$ cat src/rtl/match_seq_lock.sv
// match_seq_lock: checks 01->10->11 match order, opens a timed unlock window, locks out after repeated failures.
// Define MATCH_SEQ_STATS_EN to build the saturating hits1/hits2/hits3 counters; otherwise they read 0.
module match_seq_lock #(
  parameter int HOLD      = 4,
  parameter int MAX_FAILS = 3,
  parameter int CNT_W     = 4
) (
  input  logic             clk,
  input  logic             rst,
  input  logic             valid,
  input  logic [1:0]       code,
  output logic             unlock,
  output logic             error,
  output logic             lockout,
  output logic [1:0]       fail_cnt,
  output logic [CNT_W-1:0] hits1,
  output logic [CNT_W-1:0] hits2,
  output logic [CNT_W-1:0] hits3
);
  typedef enum logic [2:0] {IDLE, GOT1, GOT2, OPEN, LOCK} state_t;
  localparam int TW = HOLD > 1 ? $clog2(HOLD) : 1;
  localparam logic [TW-1:0] T_LOAD = TW'(HOLD - 1);
  localparam logic [2:0] MF = 3'(MAX_FAILS);
  state_t r_state, w_next;
  logic [TW-1:0] r_timer, w_timer;
  logic [1:0] r_fail_cnt, w_fail_cnt;
  logic [2:0] w_fail_inc;
  logic r_unlock, r_error, r_lockout;
  logic w_accept, w_fail;
  always_comb begin
    w_accept   = valid && (r_state == IDLE || r_state == GOT1 || r_state == GOT2);
    w_fail_inc = {1'b0, r_fail_cnt} + 3'd1;
    w_next     = r_state;
    w_timer    = r_timer;
    w_fail     = 1'b0;
    w_fail_cnt = r_fail_cnt;
    case (r_state)
      IDLE: begin
        if (w_accept && code == 2'b01) w_next = GOT1;
        else if (w_accept && code != 2'b00) w_fail = 1'b1;
      end
      GOT1: begin
        if (w_accept && code == 2'b10) w_next = GOT2;
        else if (w_accept && code == 2'b11) w_fail = 1'b1;
      end
      GOT2: begin
        if (w_accept && code == 2'b01) w_next = GOT1;
        else if (w_accept && code == 2'b11) begin
          w_next     = OPEN;
          w_timer    = T_LOAD;
          w_fail_cnt = 2'd0;
        end
      end
      OPEN: begin
        w_timer = r_timer == '0 ? '0 : r_timer - TW'(1);
        w_next  = r_timer == '0 ? IDLE : OPEN;
      end
      default: w_next = r_state;
    endcase
    // fail_cnt never needs to exceed MAX_FAILS: reaching it parks the FSM in LOCK
    if (w_fail) begin
      w_fail_cnt = w_fail_inc >= MF ? MF[1:0] : w_fail_inc[1:0];
      w_next     = w_fail_inc >= MF ? LOCK : IDLE;
    end
  end
  always_ff @(posedge clk) begin
    if (rst) begin
      r_state    <= IDLE;
      r_timer    <= '0;
      r_fail_cnt <= 2'd0;
      r_unlock   <= 1'b0;
      r_error    <= 1'b0;
      r_lockout  <= 1'b0;
    end else begin
      r_state    <= w_next;
      r_timer    <= w_timer;
      r_fail_cnt <= w_fail_cnt;
      r_unlock   <= w_next == OPEN;
      r_error    <= w_fail;
      r_lockout  <= w_next == LOCK;
    end
  end
  assign unlock   = r_unlock;
  assign error    = r_error;
  assign lockout  = r_lockout;
  assign fail_cnt = r_fail_cnt;
`ifdef MATCH_SEQ_STATS_EN
  logic [CNT_W-1:0] r_hits [3];
  always_ff @(posedge clk) begin
    for (int k = 0; k < 3; k++) begin
      if (rst) r_hits[k] <= '0;
      else if (w_accept && code == 2'(k + 1) && r_hits[k] != '1) r_hits[k] <= r_hits[k] + CNT_W'(1);
    end
  end
  assign hits1 = r_hits[0];
  assign hits2 = r_hits[1];
  assign hits3 = r_hits[2];
`else
  assign hits1 = '0;
  assign hits2 = '0;
  assign hits3 = '0;
`endif
endmodule

$ cat config.mk
export PLATFORM = ihp-sg13g2
export DESIGN_NAME = match_seq_lock
export DESIGN_NICKNAME = d
export VERILOG_FILES = /design/src/rtl/match_seq_lock.sv
export SDC_FILE = /design/constraint.sdc
export NUM_CORES = 1
export LEC_CHECK = 0
export BUFFER_PORTS_ARGS = -buffer_cell sg13g2_buf_2
export CAP_MARGIN = 15
export CELL_PAD_IN_SITES_DETAIL_PLACEMENT = 1
export CELL_PAD_IN_SITES_GLOBAL_PLACEMENT = 1
export CORE_AREA = 20 20 83 86
export CTS_BUF_LIST = sg13g2_buf_4 sg13g2_buf_8 sg13g2_buf_16
export DETAILED_ROUTE_END_ITERATION = 6
export DIE_AREA = 0 0 103 106
export PLACE_DENSITY = 0.62
export SETUP_SLACK_MARGIN = 0.2
export SLEW_MARGIN = 10
export SYNTH_ARGS = -nofsm -noshare
export SYNTH_HDL_FRONTEND = slang
export SYNTH_SLANG_ARGS = --single-unit
$ cat constraint.sdc
create_clock -name clk -period 1.85 [get_ports clk]
set_input_delay 0.37 -clock clk [delete_from_list [all_inputs] [get_ports clk]]
set_output_delay 0.37 -clock clk [all_outputs]
set_load 0.01 [all_outputs]
==> metrics.txt, run 1 <==
status complete, no violations; R2R cell count 5; crit start category input pin; GRT Metal2 Usage around 7.2%; Slew HR between 90% and 100%; CORE AREA between 0.003 and 0.004 mm^2; Core Rows 16; Post-CTS Resized 0; CTS tree done; GR Util All Layers 2.82%; number of max-cap violations 0; antenna violations before repair 0; Clock Pin Slew Worst Setup and Hold Paths roughly 0.04 ns; Max H-tree Level 1; Synth area leader dfrbpq_1; DP HPWL ~1800 um; Critical Path AT 1.06 ns; cells after synthesis 79; Top Usage Layer GRT Metal2; Pwr Density about 340 mW/mm^2; vias roughly 520; period utilisation layout a little under three fifths; Layout area overhead 15.6%; Post-Syn Area about 0.0011 mm^2; I/O pin count 22; Tot Pwr between 400 and 500 uW; drt wl/cell 20.9 um; Hold Path Class reg -> reg; First DRT Iteration DRCs 40; nets around 110; DRT Wirelength between 2000 and 2500 um; max-fanout violation count 0; number of global-route vias before repair between 500 and 600; Slew Viols, Final 0; layout cell share with drive strength beyond 1 approximately an eighth; grt ovf 0; Metal3 global-route usage under 10%; worst skew pair latency 0.17 ns; Routed Antenna Nets 0; die area approximately 0.011 mm^2; Setup Viol. Count Final 0; Worst Tran Pin Value 0.206 ns; Final Wtd Congestion a little over 0.5; port buffer count 9; Worst IR Drop VDD between 0.004 and 0.005 V; Period minus WS final about 1.0 ns; Hold Vio Cnt, Final 0; Seq cells post-synth 10; worst path required time about 1.9 ns; Synth cell types 23; synth top area cells dfrbpq_1 44%, buf_1 7.8%, a21oi_1 5.7%; GR Util Metal4 0%; post-layout util between 30% and 40%; Crit-path slowest cell and4_1; Leak 0.148 uW; CTS max path bufs 2; Setup Crit Path Kind in -> reg; Vias/cell ~5.2; Post-CTS Setup Inserts 0; synth warn 1; Seq/Total Area, Yosys approximately 44%; diode count 0; CTS sink count 10; Fin Setup TNS 0 ns; dominant synthesized flop cell dfrbpq_1; Post-Syn Area per Cell around 14 um^2; Hold Crit Depth 2; CP endpoint kind flop; setup repair after global routing missed its margin no; Chip Width slightly above 100 um; Layout fillers approximately 300; die height 106 um; drt pass-1 iters 4; worst path cell trace buf_2, nor2b_2, and4_1, nand3b_1, a221oi_1; largest net degree at the start of global routing 9; Max FO, Critical Path 6; Post-CTS Hold Fix Bufs 0; f_max 967 MHz; TritonCTS Buffers 3; drt drc 0; Taps Inserted 0; most frequent cell after synthesis buf_1; Commonest cells post-synth 12 x buf_1, 10 x dfrbpq_1, 8 x nor2_1; Max stage delay on crit path ~0.22 ns; Starting Density 29.5%; root buf cell buf_4; post-synth top area share 44.0%; first-pass GRT wire length ~3400 um; Clock Skews 0.00485 ns
## kinds of logic (layout without fill, tap and decap cells)
family,after synthesis,in the layout,share of synthesized area (%)
and+or+nand+nor,33,33,26.9
AOI/OAI and AO/OA,17,17,16.0
buffers and inverters,17,18,11.9
DFF,10,10,44.0
other,2,22,1.30
## final cells by class
| class | instances | area [um^2] | share of cell area, % |
|---|---|---|---|
| multi-input cells | 50 | 477 | 37.0 |
| repair buffers | 11 | 96.2 | 7.46 |
| clock buffers | 3 | 43.5 | 3.38 |
| tie cells | 22 | 160 | 12.4 |
| inverters | 4 | 21.8 | 1.69 |
| flip-flops and latches | 10 | 490 | 38.0 |
## worst max-delay path, delay by kind of cell
family	cells	cell delay [ns]
AOI/OAI and AO/OA	1	0.14
buffers and inverters	1	0.06
and+or+nand+nor	3	0.49
## registers in the layout, indices dropped and copies added (netlist names)
name and count:
r_state 3, fail_cnt 2, r_timer 2, error 1, lockout 1, unlock 1
## per-stage QoR
step | hold slack, ns | setup WS, ns | cell area (um^2) | cells
floorplan | 0.305 | 0.805 | 1260 | 99
global placement | 0.327 | 0.683 | 1240 | 97
detailed placement | 0.337 | 0.646 | 1240 | 97
CTS | 0.349 | 0.808 | 1290 | 100
global route | 0.353 | 0.699 | 1290 | 100
finish | 0.344 | 0.816 | 1290 | 100
## where the power goes
group          switching [uW]  internal (uW)
Sequential               2.42            298
Clock                    45.7           59.4
Combinational            22.7           13.7
Total                    70.8            371
## worst paths after layout
check / slack [ns] / startpoint / end
max: 0.82 / code[1] / lockout$_SDFF_PP0_
min: 0.34 / r_timer[1]$_SDFFE_PP0P_ / r_timer[1]$_SDFFE_PP0P_
max reg2reg: 0.82 / r_state[0]$_SDFF_PP0_ / lockout$_SDFF_PP0_
min reg2reg: 0.34 / r_timer[1]$_SDFFE_PP0P_ / r_timer[1]$_SDFFE_PP0P_
## placed cells by master (no fill, tap or decap), types with 2 or more instances in the layout
master	netlist	layout
tielo	1	12
dfrbpq_1	10	10
tiehi	1	10
buf_2	0	9
nor2_1	8	8
a21oi_1	7	7
nand2_1	5	5
nand2b_1	5	5
o21ai_1	4	4
inv_1	4	4
nor2b_1	3	3
a21o_1	3	3
buf_4	0	3
and2_1	2	2
nand3_1	2	2
nor4_1	2	2
a221oi_1	2	2
nand4_1	2	2
buf_1	12	2
## per-layer routing
metal	vias to the layer above	routed length (um)
Metal1	288	-
Metal2	223	1170
Metal3	5	909
Metal4	0	18
Metal5	-	0
Note: power is estimated with default switching activity, not from simulation.
==> run 2, diff against run 1 <==
clock period = 1 ns   (was 1.85 ns; I/O delays follow)
==> metrics.txt, run 2 (synthesis gave the netlist of run 1 again) <==
grt ovf 0 (unchanged); drt drc 0 (unchanged); R2R cell count 5 (unchanged); Routed Antenna Nets 0 (unchanged); Layout area overhead 32.4%; DRT Wirelength 2710 um (+30%); Chip Width 103 um (unchanged); Clock Skews 0.00267 ns (-0.00217 ns); worst skew pair latency 0.17 ns (about the same); max-fanout violation count 0 (unchanged); pre-CTS worst setup slack 0.00343 ns (-0.642 ns); status complete, no violations; drt wl/cell 22.6 um (+7.9%); CTS sink count 10 (unchanged); I/O pin count 22 (unchanged); Setup Viol. Count Final 0 (unchanged); most frequent cells in the layout 19 x buf_1, 12 x tielo, 12 x buf_2, 10 x tiehi; nets 127 (+19%); port buffer count 9 (unchanged); first-pass GRT wire length 4320 um (+29%); Max FO, Critical Path 8 (+2); Final WS setup 0.0979 ns (-0.718 ns); GR Util All Layers 3.66% (+0.84 points); Hold Vio Cnt, Final 0 (unchanged); die area 0.0109 mm^2 (unchanged); max reg flops 3 (unchanged); Largest Register r_state; diode count 0 (unchanged); CTS max path bufs 2 (unchanged); reg2reg setup slack 0.1 ns (-0.72 ns); Hold Crit Depth 3 (+1); Slew HR 93.0% (+1.2 points); Worst Tran Pin Value 0.176 ns (-0.0292 ns); commonest non-fill, non-tap cell in the layout buf_1; CP endpoint kind flop; Taps Inserted 0 (unchanged); CORE AREA 0.00377 mm^2 (unchanged); antenna violations before repair 0 (unchanged); Clock Pin Slew Worst Setup and Hold Paths 0.04 ns (about the same); First DRT Iteration DRCs 63 (+57%); Reg-to-Reg Start r_state[0]$_SDFF_PP0_; Final Wtd Congestion 0.519 (+2.4%); layout cell share with drive strength beyond 1 20.0% (+7.0 points); largest net degree at the start of global routing 9 (unchanged); Critical Path AT 0.93 ns (-0.13 ns); crit start category flop; vias 624 (+21%); drt pass-1 iters 4 (unchanged); DP HPWL 1950 um (+10%); Setup Crit Path Kind reg -> reg; number of global-route vias before repair 659 (+15%); Vias/cell 5.20 (+0.78%); Period minus WS final between 0.9 and 1 ns; f_max roughly 1100 MHz; Slew Viols, Final 0 (unchanged); worst path required time 1.02 ns (-0.85 ns); Worst Hold Endpoint r_state[0]$_SDFF_PP0_; root buf cell buf_4; FF-to-FF End lockout$_SDFF_PP0_; period utilisation layout between 90% and 100%; Starting Density 29.5% (unchanged); Worst IR Drop VDD 0.00477 V (+1.3%); Pwr Density 567 mW/mm^2 (+65%); number of max-cap violations 0 (unchanged); TritonCTS Buffers 3 (unchanged); Layout fillers 295 (-0.67%); die height 106 um (unchanged); worst min-delay path startpoint rst; Core Rows 16 (unchanged); Max H-tree Level 1 (unchanged); Leak 0.134 uW (-9.1%); Fin Setup TNS 0 ns (unchanged); CTS tree done; Hold Path Class in -> reg; setup repair after global routing missed its margin yes
## run 2: worst max path at each step
stage | start | slack, ns | to | cells after the start
after floorplan | code[1] | 0.13 | lockout$_SDFF_PP0_ | 4
after global placement | code[1] | -0.01 | lockout$_SDFF_PP0_ | 5
after detailed placement | code[1] | 0.003 | lockout$_SDFF_PP0_ | 5
after CTS | r_state[0]$_SDFF_PP0_ | 0.11 | lockout$_SDFF_PP0_ | 4
after global routing | r_state[0]$_SDFF_PP0_ | -0.01 | lockout$_SDFF_PP0_ | 5
final | r_state[0]$_SDFF_PP0_ | 0.1 | lockout$_SDFF_PP0_ | 5
## run 2: where the power goes
part / total (uW) / internal, uW / switching [uW]
clock network: 194 / 110 / 84.2
registers: 557 / 552 / 5.32
logic: 85.1 / 34.6 / 50.4
## run 2: what timing repair did
action,4_1_cts,5_1_grt
setup endpoints to repair,10,10
setup buffers,8,5
pin swaps,5,7
resized for setup,4,6
hold buffers,0,0
## run 2: area by class of cell
cell class / instances / area (um^2) / share of cell area (%)
clock buffers: 3 / 43.5 / 2.95
inverters: 4 / 21.8 / 1.48
multi-input cells: 50 / 508 / 34.4
flip-flops and latches: 10 / 495 / 33.6
tie cells: 22 / 160 / 10.8
repair buffers: 31 / 247 / 16.7
## run 2: worst max-delay path, cell delays in order, from the launching register on
cell	delay, ns
dfrbpq_2	0.22
buf_1	0.09
a21o_1	0.10
and3_1	0.10
a21o_1	0.12
a221oi_1	0.13
## run 2: stage by stage
stage | hold WS [ns] | util [%] | cell area [um^2] | total power (uW) | cells
3_5_place_dp | 0.332 | 34.3 | 1300 | 631 | 104
5_1_grt | 0.292 | 39.1 | 1480 | 872 | 120
2_1_floorplan | 0.253 | - | 1260 | 617 | 99
3_3_place_gp | 0.326 | 34.3 | 1300 | 630 | 104
4_1_cts | 0.267 | 37.3 | 1410 | 834 | 115
6_report | 0.277 | 39.1 | 1480 | 837 | 120
## run 2: layer usage
layer / part of all wire, % / track usage, % / wire length [um]
Metal2: 57 / 9.89 / 1560
Metal3: 41 / 5.43 / 1110
Metal4: 1.7 / 0 / 46
Metal5: 0 / 0 / 0
